===== src/rtl/baud_generator.sv =====
// Free-running clock-enable generator for the UART: an `enable` strobe every DIV
// clocks and a `bit_tick` strobe on every OVERSAMPLE-th `enable`.
module baud_generator #(
    parameter int CLOCK_HZ   = 100_000_000,
    parameter int BAUD       = 115_200,
    parameter int OVERSAMPLE = 16,
    parameter int DIV        = (CLOCK_HZ + (BAUD * OVERSAMPLE) / 2) / (BAUD * OVERSAMPLE)
) (
    input  logic clk,
    input  logic rst_n,
    output logic enable,
    output logic bit_tick
);

    localparam int DIV_W = ($clog2(DIV) > 1) ? $clog2(DIV) : 1;
    localparam int OS_W  = ($clog2(OVERSAMPLE) > 1) ? $clog2(OVERSAMPLE) : 1;

    localparam logic [DIV_W-1:0] DIV_LAST = DIV_W'(DIV - 1);
    localparam logic [OS_W-1:0]  OS_LAST  = OS_W'(OVERSAMPLE - 1);

    generate
        if (DIV < 2) begin : g_div_check
            $fatal(1, "baud_generator: DIV must be >= 2");
        end
        if (OVERSAMPLE < 1) begin : g_os_check
            $fatal(1, "baud_generator: OVERSAMPLE must be >= 1");
        end
    endgenerate

    logic [DIV_W-1:0] div_q;
    logic [DIV_W-1:0] div_d;
    logic [OS_W-1:0]  os_q;
    logic [OS_W-1:0]  os_d;
    logic             div_wrap_s;
    logic             os_wrap_s;
    logic             enable_q;
    logic             enable_d;
    logic             bit_tick_q;
    logic             bit_tick_d;

    // Next-state logic: divider wraps at DIV-1, oversample counter steps only on a wrap.
    always_comb begin
        div_wrap_s = (div_q == DIV_LAST);
        os_wrap_s  = (os_q == OS_LAST);
        div_d      = div_q;
        os_d       = os_q;
        if (div_wrap_s) begin
            div_d = {DIV_W{1'b0}};
            if (os_wrap_s) begin
                os_d = {OS_W{1'b0}};
            end else begin
                os_d = os_q + OS_W'(1);
            end
        end else begin
            div_d = div_q + DIV_W'(1);
            os_d  = os_q;
        end
        // Strobes register on the wrapping edge, so they are high in the cycle after it.
        enable_d   = div_wrap_s;
        bit_tick_d = div_wrap_s & os_wrap_s;
    end

    // State and output registers, cleared asynchronously on reset.
    always_ff @(posedge clk or negedge rst_n) begin
        if (!rst_n) begin
            div_q      <= {DIV_W{1'b0}};
            os_q       <= {OS_W{1'b0}};
            enable_q   <= 1'b0;
            bit_tick_q <= 1'b0;
        end else begin
            div_q      <= div_d;
            os_q       <= os_d;
            enable_q   <= enable_d;
            bit_tick_q <= bit_tick_d;
        end
    end

    assign enable   = enable_q;
    assign bit_tick = bit_tick_q;

endmodule


===== config.mk =====
export PLATFORM = asap7
export DESIGN_NAME = baud_generator
export DESIGN_NICKNAME = d
export VERILOG_FILES = /design/src/rtl/baud_generator.sv
export SDC_FILE = /design/constraint.sdc
export NUM_CORES = 1
export LEC_CHECK = 0
export BUFFER_PORTS_ARGS = -buffer_cell BUFx2_ASAP7_75t_R
export CAP_MARGIN = 30
export CORE_UTILIZATION = 29
export CORNER = BC
export DETAILED_ROUTE_END_ITERATION = 8
export GPL_ROUTABILITY_DRIVEN = 0
export SYNTH_ARGS = -nofsm -noshare
export SYNTH_HDL_FRONTEND = slang
export SYNTH_SLANG_ARGS = --single-unit

===== constraint.sdc =====
# times in ps, capacitances in fF
create_clock -name clk -period 530 [get_ports clk]
set_input_delay 0 -clock clk [delete_from_list [all_inputs] [get_ports clk]]
set_output_delay 0 -clock clk [all_outputs]
set_load 2 [all_outputs]

== Word level (Yosys, flattened, before mapping) ==
Index checks and enable logic that the tools add are counted.
Storage, ports and cells
  logic and storage cells: 11
  bits in registers: 12
Operators by class
  bitwise gates (word level): 1
  add/subtract/negate cells: 2
  equality and inequality tests: 2
  mux-type cells: 2
Operators with widths (number)
  $add A6 B1 Y6 const B: 1
  $eq A6 B6 Y1 const B: 1
  $mux W6: 1
  $add A4 B1 Y4 const B: 1
  $eq A4 B4 Y1 const B: 1
  $mux W4: 1
  $and A1 B1 Y1: 1

== Logic depth before layout (Yosys ltp) ==
Gate-level depths: netlist of the first run.
  word-level depth: 2
  gate-level depth with buffers: 4
  gate-level depth less buffers: 4

== Least setup slack after synthesis of the first run ==
OpenSTA, ideal clock, no wires.
  kind: register to register
  start point: register div_q[0]
  end point: register os_q[2]
  period minus slack after synthesis: 189.7 ps
  stages on the path, launching flop included: 5
  buffers on the path: 0
  setup slack: 340.3 ps
  arrival: 175.0 ps
  setup time: 14.7 ps
  data required time: 515.3 ps
  cell sequence: DFFASRHQNx1 -> OR3x2 -> OR4x2 -> OR3x2 -> XOR2x2
Between the ends
  word-level cells in the longest chain between the ends: 1
RTL lines
  from (decl): line 30  | logic [DIV_W-1:0] div_q;
  from (signal assigned): line 66  | div_q <= {DIV_W{1'b0}};
  from (signal assigned): line 71  | div_q <= div_d;
  $eq A6 B6 Y1: line 43  | div_wrap_s = (div_q == DIV_LAST);
  to (signal assigned): line 67  | os_q <= {OS_W{1'b0}};
  to (signal assigned): line 72  | os_q <= os_d;
  to (decl): line 32  | logic [OS_W-1:0] os_q;
Every way passes these cells.
A chain may end at the register's enable or synchronous reset.

== Worst setup path in the final report of the first run ==
Ends and elaborated chain as after synthesis.

==> results of run 1 <==
==> worst paths after layout <==
kind | startpoint | slack [ps] | cells after the start | endpoint
worst min register to register | div_q[0]$_DFF_PN0_ | 48 | 0 | div_q[0]$_DFF_PN0_
max in group asynchronous | rst_n | 514 | 4 | os_q[1]$_DFFE_PN0P_
worst min-delay path | rst_n | 5 | 4 | div_q[5]$_DFF_PN0_
worst max-delay path | div_q[0]$_DFF_PN0_ | 331 | 4 | os_q[2]$_DFFE_PN0P_
min in group clk | div_q[0]$_DFF_PN0_ | 48 | 0 | div_q[0]$_DFF_PN0_
worst max register to register | div_q[0]$_DFF_PN0_ | 331 | 4 | os_q[2]$_DFFE_PN0P_
==> state kept, by name, summed over array words and instances, names as in the netlist <==
signal / count
bit_tick: 1
os_q: 4
enable: 1
div_q: 6
==> cells by family after synthesis <==
| kind of cell | after synthesis | synth area share (%) |
|---|---|---|
| simple gates | 16 | 20.5 |
| flops | 12 | 56.5 |
| buf+inv | 8 | 4.35 |
| compound gates | 6 | 8.15 |
| xor+xnor | 5 | 9.96 |
| other cells | 1 | 0.543 |
==> layer usage <==
layer  routed length [um]  vias to the layer above  track usage (%)
M7                      0                        -                0
M6                      0                        0                0
M5                      3                        0             1.74
M4                      5                        4            0.894
M3                     53                       17             5.30
M2                     47                      258             7.53
M1                      -                      187                -
==> worst max-delay path, cell delays in order (launching register included) <==
cell,delay (ps)
DFFASRHQNx1,60
OR3x2,32
OR4x2,40
OR3x2,28
XOR2x2,24
==> through the flow <==
step	instance area (sq um)	cells	util [%]	total power [W]	worst slack (ps)
finish	10.3	106	38.3	0.0000413	331
global route	10.3	106	38.3	0.0000430	328
CTS	10.3	106	38.3	0.0000419	332
detailed placement	9.86	100	36.7	0.0000235	334
global placement	9.86	100	36.7	0.0000235	337
floorplan	8.53	59	-	0.0000227	340
==> report_power, final <==
| group | switching [W] | total, W | internal [W] |
|---|---|---|---|
| Clock | 0.0000102 | 0.0000178 | 0.00000765 |
| Sequential | 0 | 0.0000214 | 0.0000214 |
| Combinational | 0.00000155 | 0.00000205 | 0.000000503 |
| Total | 0.0000117 | 0.0000413 | 0.0000295 |
==> layout by cell type (no fill, tap or decap) <==
cell / count
DFFASRHQNx1: 12
OR3x2: 2
TIEHIx1: 12
AND3x1: 2
OR3x1: 2
NAND2x1: 1
AO21x1: 2
XOR2x2: 4
XNOR2x2: 1
OAI21x1: 3
AND2x2: 2
OR4x1: 2
OR3x4: 3
AO22x1: 1
INVx1: 8
BUFx2: 9
OR4x2: 2
==> area by class of cell <==
| class | count | area share, % |
|---|---|---|
| Multi-Input combinational cell | 27 | 30.2 |
| Clock buffer | 3 | 2.12 |
| Timing Repair Buffer | 6 | 4.25 |
| Tap cell | 38 | 10.8 |
| Tie cell | 12 | 5.10 |
| Inverter | 8 | 3.40 |
| Sequential cell | 12 | 44.2 |
==> repair_timing <==
item | in CTS | in global routing
hold endpoints to repair | 12 | 0
endpoints found under the setup margin | 0 | 0
hold buffers | 3 | 0
setup buffers | 0 | 0
resized for setup | 0 | 0
==> out/metrics.yaml, run 1 <==
synthTopCellsByArea: "DFFASRHQNx1, XOR2x2, OR3x4"
core_area_sq_um: 26.9
yosys_most_used_dff: "DFFASRHQNx1"
setup_viol: 0
clock-sinks: 12
fin_nets: 72
drt_iter0_drc: 10
synth_common_cells: "DFFASRHQNx1, INVx1, XOR2x2"
grt_max_degree: 13
final_layout_size_suffix_gt1_share_pct: 33.8
wl_per_cell_um: 1.03
period_share_pct: 37.6
cts_buffers: 3
tightest_slew_ps: 46.5
first_pass_iters: 2
crit_type: "flip-flop to flip-flop"
yosysTopAreaCellShare_pct: 56.5
fin_skew_ps: 1.78
finalMaxSlewViolations: 0
htreeDepth: 1
grt-ovfl-total: 0
die_w_um: 7.27
regArea_sq_um: 4.55
netlist_instances: 48
synth_cell_types: 16
critPathLaunchType: "flip-flop"
ir_drop_uv: 1410
arrival_ps: 215
finalCriticalPeriod_ps: 199
die_y_um: 7.27
worstPathMaxFanout: 7
grt_first_pass_wirelength_um: 202
grt_pass1_vias: 460
hpwl_um: 84
fmax_mhz: 5020
yosysWarnings: 1
syn_avg_cell_area_sq_um: 0.168
syn_to_final_growth_pct: 27.9
ys_async_sr_fraction_pct: 100
endpoint_kind: "flip-flop"
hold_class: "primary input to async pin"
rows: 19
fin_setup_tns_ps: 0
tritoncts: "done"
wl_um: 109
dieArea_sq_um: 52.8
fin_worst_hold_slack_ps: 4.81
antennaDiodeCount: 0
grt_usage_pct: 3.11
synth_seq_cells: 12
max-cap-violations: 0
n_fill_cell: 135
clkTransAtPathRegs_ps: 15
netlist_area_sq_um: 8.05
synth.most_common_cell: "DFFASRHQNx1"
max-slew-margin-rel_pct: 85.5
hold_viol: 0
rsz0062_at_grt: "no"
crit_required_ps: 546
num_io_pins: 4
ys_seq_area_share_pct: 56.5
yosysTopAreaCell: "DFFASRHQNx1"
start_util_pct: 30.0
clk-insertion-delay-late_ps: 29
via_count: 466
status: "finished clean"
portBuffers: 3
cts-root-buf: "BUFx2"
powerDensity_mw_per_mm2: 4010
multi_input_area_sq_um: 3.11
drc: 0
final_antenna_net_count: 0
post_drt_via_cell_ratio: 4.40
leakagePower_nw: 4.88
clk_path_buf_depth: 2
(Power assumes the default switching activity.)
==> run 2, diff against run 1 <==
==> constraint.sdc (replaced) <==
# times in ps, capacitances in fF
create_clock -name clk -period 175 [get_ports clk]
set_input_delay 0 -clock clk [delete_from_list [all_inputs] [get_ports clk]]
set_output_delay 0 -clock clk [all_outputs]
set_load 2 [all_outputs]
==> run 2 against run 1 <==
  * Routed wire length grew 6.4%
  * Flip-flop and latch count is the same
  * Setup slack lost 320 ps
  * Sequential power grew to 3.0 times the previous value
  * Largest power group is now the clock network
  * Clock skew shrank 0.24 ps
  * Highest routed layer unchanged
  * Critical path depth is the same
  * Largest cell class unchanged
==> out/metrics.yaml, run 2 (same netlist as run 1, synthesis figures left out) <==
power_frac_seq_pct: 42.1
tritoncts: "done"
rows: 19
pwr-share-clk_pct: 53.8
utilization_pct: 40.9
fin_worst_hold_slack_ps: 4.42
tightest_slew_ps: 38.1
drt_iter0_drc: 16
regMostFlops: "div_q"
clkTransAtPathRegs_ps: 16
clock-sinks: 12
largest_reg_flops: 6
clk_path_buf_depth: 2
max-cap-violations: 0
period_share_pct: 95.0
n_fill_cell: 135
arrival_ps: 183
powerDensity_mw_per_mm2: 14000
wl_um: 116
hpwl_um: 87.3
finalCriticalPeriod_ps: 166
core_area_sq_um: 26.9
final_antenna_net_count: 0
leakagePower_nw: 5.81
rrSetupSlack_ps: 9
cts_hold_buffers: 3
hold_viol: 0
portBuffers: 3
drc: 0
num_io_pins: 4
crit_end: "os_q[2]$_DFFE_PN0P_"
post-cts-setup-buffers: 0
syn_to_final_growth_pct: 36.6
endpoint_kind: "flip-flop"
final_cell_count_no_fill: 113
antennaDiodeCount: 0
die_w_um: 7.27
crit_required_ps: 192
setup_slack_ps: 8.79
grt-ovfl-total: 0
setup_viol: 0
cp-startpoint: "div_q[0]$_DFF_PN0_"
ir_drop_uv: 4180
fin_skew_ps: 1.54
grt_max_degree: 13
regToRegStartpoint: "div_q[0]$_DFF_PN0_"
timing.rr.end: "os_q[2]$_DFFE_PN0P_"
layout_common_cells: "DFFASRHQNx1, TIEHIx1, BUFx2"
dp.cells: 106
grt_usage_pct: 3.22
worstRegToRegCells: 4
power.net_switching_w: 0.0000388
hold_class: "primary input to async pin"
die_y_um: 7.27
fin_nets: 78
crit_type: "flip-flop to flip-flop"
start_util_pct: 30.0
htreeDepth: 1
max-slew-margin-rel_pct: 88.1
post_drt_via_cell_ratio: 4.41
largestRegisters: "div_q: 6 flops, os_q: 4 flops"
status: "finished clean"
wl_per_cell_um: 1.03
ctsResizeCount: 0
grt_first_pass_wirelength_um: 204
cts_buffers: 3
rsz0062_at_grt: "no"
first_pass_iters: 2
pre_cts_ws_ps: 11.6
via_count: 498
clk-insertion-delay-late_ps: 30
critPathLaunchType: "flip-flop"
power_switching_share_pct: 25.2
internal_power_w: 0.000115
final_layout_size_suffix_gt1_share_pct: 40.0
grt_pass1_vias: 469
finalMaxSlewViolations: 0
cts-root-buf: "BUFx2"
dieArea_sq_um: 52.8
worstPathMaxFanout: 3
total_power_w: 0.000154
pwr-share-comb_pct: 4.1
fmax_mhz: 6020
==> run 2: cell types whose count changed in the layout (fill, tap and decap cells not counted) <==
cell and delta:
BUFx3 +6, BUFx8 +1
==> run 2: power groups by stage <==
stage | Combinational, W | Sequential, W | Clock, W
2_1_floorplan | 0.00000237 | 0.0000665 | 0
3_3_place_gp | 0.00000473 | 0.0000665 | 0
3_5_place_dp | 0.00000474 | 0.0000665 | 0
4_1_cts | 0.00000617 | 0.0000646 | 0.0000843
5_1_grt | 0.00000681 | 0.0000646 | 0.0000867
6_report | 0.00000629 | 0.0000647 | 0.0000825
==> run 2: area by class of cell <==
cell class,instances,area [sq um],area share [%]
clock buffer,4,0.394,3.58
tie,12,0.525,4.77
tap,38,1.11,10.1
timing repair buffer,12,0.962,8.75
sequential,12,4.55,41.4
multi-input combinational,27,3.11,28.2
inverter,8,0.350,3.18
==> run 2: how the worst min path moves through the flow <==
stage,startpoint,to,slack [ps],cells past startpoint
global route,rst_n,enable$_DFF_PN0_,5,4
floorplan,rst_n,bit_tick$_DFF_PN0_,-17,0
finish,rst_n,os_q[3]$_DFFE_PN0P_,4,4
global placement,rst_n,bit_tick$_DFF_PN0_,5,1
CTS,rst_n,os_q[3]$_DFFE_PN0P_,4,4
detailed placement,rst_n,os_q[3]$_DFFE_PN0P_,5,1
==> run 2: through the flow <==
stage	TNS [ps]	cell area, sq um
2_1_floorplan	-11.5	8.53
3_3_place_gp	0	10.4
3_5_place_dp	0	10.4
4_1_cts	0	11.0
5_1_grt	0	11.0
6_report	0	11.0
==> run 2: worst max-delay path, cell delays in order (launching register included) <==
cell,delay (ps)
DFFASRHQNx1,44
OR3x2,28
OR4x2,29
OR3x2,26
XOR2x2,25
==> run 2: per-layer routing <==
metal | vias to the layer above | wire (um) | GRT usage (%)
M1 | 200 | - | -
M2 | 278 | 43 | 6.44
M3 | 14 | 62 | 6.35
M4 | 6 | 7 | 1.54
M5 | 0 | 2 | 1.58
M6 | 0 | 0 | 0
M7 | - | 0 | 0
==> run 3, diff against run 2 <==
--- a/config.mk
+++ b/config.mk
@@ -7,10 +7,14 @@
 export LEC_CHECK = 0
 export BUFFER_PORTS_ARGS = -buffer_cell BUFx2_ASAP7_75t_R
 export CAP_MARGIN = 30
+export CELL_PAD_IN_SITES_DETAIL_PLACEMENT = 0
+export CELL_PAD_IN_SITES_GLOBAL_PLACEMENT = 1
 export CORE_UTILIZATION = 29
 export CORNER = BC
 export DETAILED_ROUTE_END_ITERATION = 8
 export GPL_ROUTABILITY_DRIVEN = 0
+export PLACE_DENSITY_LB_ADDON = 0.1
 export SYNTH_ARGS = -nofsm -noshare
 export SYNTH_HDL_FRONTEND = slang
 export SYNTH_SLANG_ARGS = --single-unit
+export TNS_END_PERCENT = 1
==> run 3 against run 2 <==
  * Register-to-register slack worse by 4 ps
  * Flip-flop and latch count unchanged
  * Final cell count unchanged
  * Core utilization unchanged
  * Non-clock buffer count unchanged
  * Worst hold slack worse by 0.50 ps
  * Largest cell class unchanged
  * Largest power group unchanged
==> out/metrics.yaml, run 3 (same netlist as run 1, synthesis figures left out) <==
wl_m4_um: 10
largest_reg_flops: 6
regToRegStartpoint: "div_q[0]$_DFF_PN0_"
fin_nets: 78
critPathLaunchType: "flip-flop"
num_io_pins: 4
m3RoutedLength_um: 53
worstPathMaxFanout: 3
first_pass_iters: 3
max-slew-margin-rel_pct: 88.1
core_area_sq_um: 26.9
max-cap-violations: 0
drc: 0
crit_type: "flip-flop to flip-flop"
clk_path_buf_depth: 2
grt-ovfl-total: 0
arrival_ps: 187
start_util_pct: 30.0
antennaDiodeCount: 0
rrSetupSlack_ps: 5
slowest_stage: "DFFASRHQNx1"
fin_worst_hold_slack_ps: 3.91
grt_max_degree: 13
portBuffers: 3
ctsResizeCount: 0
fin_skew_ps: 2.09
rsz0062_at_grt: "no"
grt_usage_pct: 3.45
critPathMaxStageDelay_ps: 47
cp_common_cell: "OR3x2"
dp.cells: 106
ir_drop_uv: 4240
wl_per_cell_um: 1.10
syn_to_final_growth_pct: 36.6
tritoncts: "done"
drt_iter0_drc: 13
regMostFlops: "div_q"
hpwl_um: 93.1
leakagePower_nw: 5.81
m2Wirelength_um: 54
status: "finished clean"
die_w_um: 7.27
dieArea_sq_um: 52.8
finalCriticalPeriod_ps: 170
finalMaxSlewViolations: 0
final_layout_size_suffix_gt1_share_pct: 40.0
wl_um: 124
final_antenna_net_count: 0
worstRegToRegCells: 4
crit_required_ps: 192
n_fill_cell: 163
hold_viol: 0
clkTransAtPathRegs_ps: 18
grt_pass1_vias: 459
hold_class: "primary input to async pin"
clock-sinks: 12
die_y_um: 7.27
top_layer: "M5"
htreeDepth: 1
grt_first_pass_wirelength_um: 212
clk-insertion-delay-late_ps: 31
rows: 19
fmax_mhz: 5890
worstPathCellList: "OR3x2 -> OR4x2 -> OR3x2 -> XOR2x2"
post-cts-setup-buffers: 0
total_power_w: 0.000155
layout_common_cells: "DFFASRHQNx1, TIEHIx1, BUFx2"
post_drt_via_cell_ratio: 4.44
via_count: 502
tightest_slew_ps: 38.0
largestRegisters: "div_q: 6 flops, os_q: 4 flops"
period_share_pct: 97.0
cts_buffers: 3
setup_viol: 0
endpoint_kind: "flip-flop"
cts-root-buf: "BUFx2"
final_cell_count_no_fill: 113
timing.rr.end: "os_q[2]$_DFFE_PN0P_"
powerDensity_mw_per_mm2: 14100
-- run 3: cell counts in the layout (fill, tap and decap cells not counted) --
Identical to the previous run, type by type.
-- run 3: power breakdown --
group / switching (W) / total (W) / internal [W]
sequential: 0 / 0.0000646 / 0.0000646
clock: 0.0000359 / 0.0000845 / 0.0000486
combinational: 0.00000476 / 0.00000629 / 0.00000153
total: 0.0000407 / 0.000155 / 0.000115
-- run 3: final cells by class --
class,instances,area [sq um],area share [%]
clock buffer,4,0.394,3.58
inverter,8,0.350,3.18
multi-input combinational,27,3.11,28.2
sequential,12,4.55,41.4
tap,38,1.11,10.1
tie,12,0.525,4.77
timing repair buffer,12,0.962,8.75
-- run 3: per-layer routing --
| metal | vias to the layer above | track usage, % |
|---|---|---|
| M1 | 200 | - |
| M2 | 277 | 8.16 |
| M3 | 21 | 5.30 |
| M4 | 4 | 1.22 |
| M5 | 0 | 2.74 |
| M6 | 0 | 0 |
| M7 | - | 0 |
-- run 3: timing repair --
item                       4_1_cts  5_1_grt
hold buffers                     3        0
setup endpoints to repair        0        0
hold endpoints to repair        12        0
-- run 3: through the flow --
| step | worst slack [ps] | utilization (%) | TNS, ps | cell area (sq um) |
|---|---|---|---|---|
| floorplan | -11.5 | - | -11.5 | 8.53 |
| global placement | 9.84 | 38.6 | 0 | 10.4 |
| detailed placement | 8.98 | 38.6 | 0 | 10.4 |
| CTS | 5.56 | 40.9 | 0 | 11.0 |
| global route | 1.20 | 40.9 | 0 | 11.0 |
| finish | 5.27 | 40.9 | 0 | 11.0 |
-- run 3: how the worst max path moves through the flow --
stage,startpoint,end,slack (ps),cells past startpoint
floorplan,div_q[0]$_DFF_PN0_,os_q[2]$_DFFE_PN0P_,-11,4
finish,div_q[0]$_DFF_PN0_,os_q[2]$_DFFE_PN0P_,5,4
CTS,div_q[0]$_DFF_PN0_,os_q[2]$_DFFE_PN0P_,6,4
detailed placement,div_q[0]$_DFF_PN0_,os_q[2]$_DFFE_PN0P_,9,4
global route,div_q[0]$_DFF_PN0_,os_q[2]$_DFFE_PN0P_,1,4
global placement,div_q[0]$_DFF_PN0_,os_q[2]$_DFFE_PN0P_,10,4
-- run 3: critical path, delay by kind of cell, from the launching register on --
family | cells | cell delay, ps
simple gates | 3 | 85
flops | 1 | 47
xor+xnor | 1 | 24
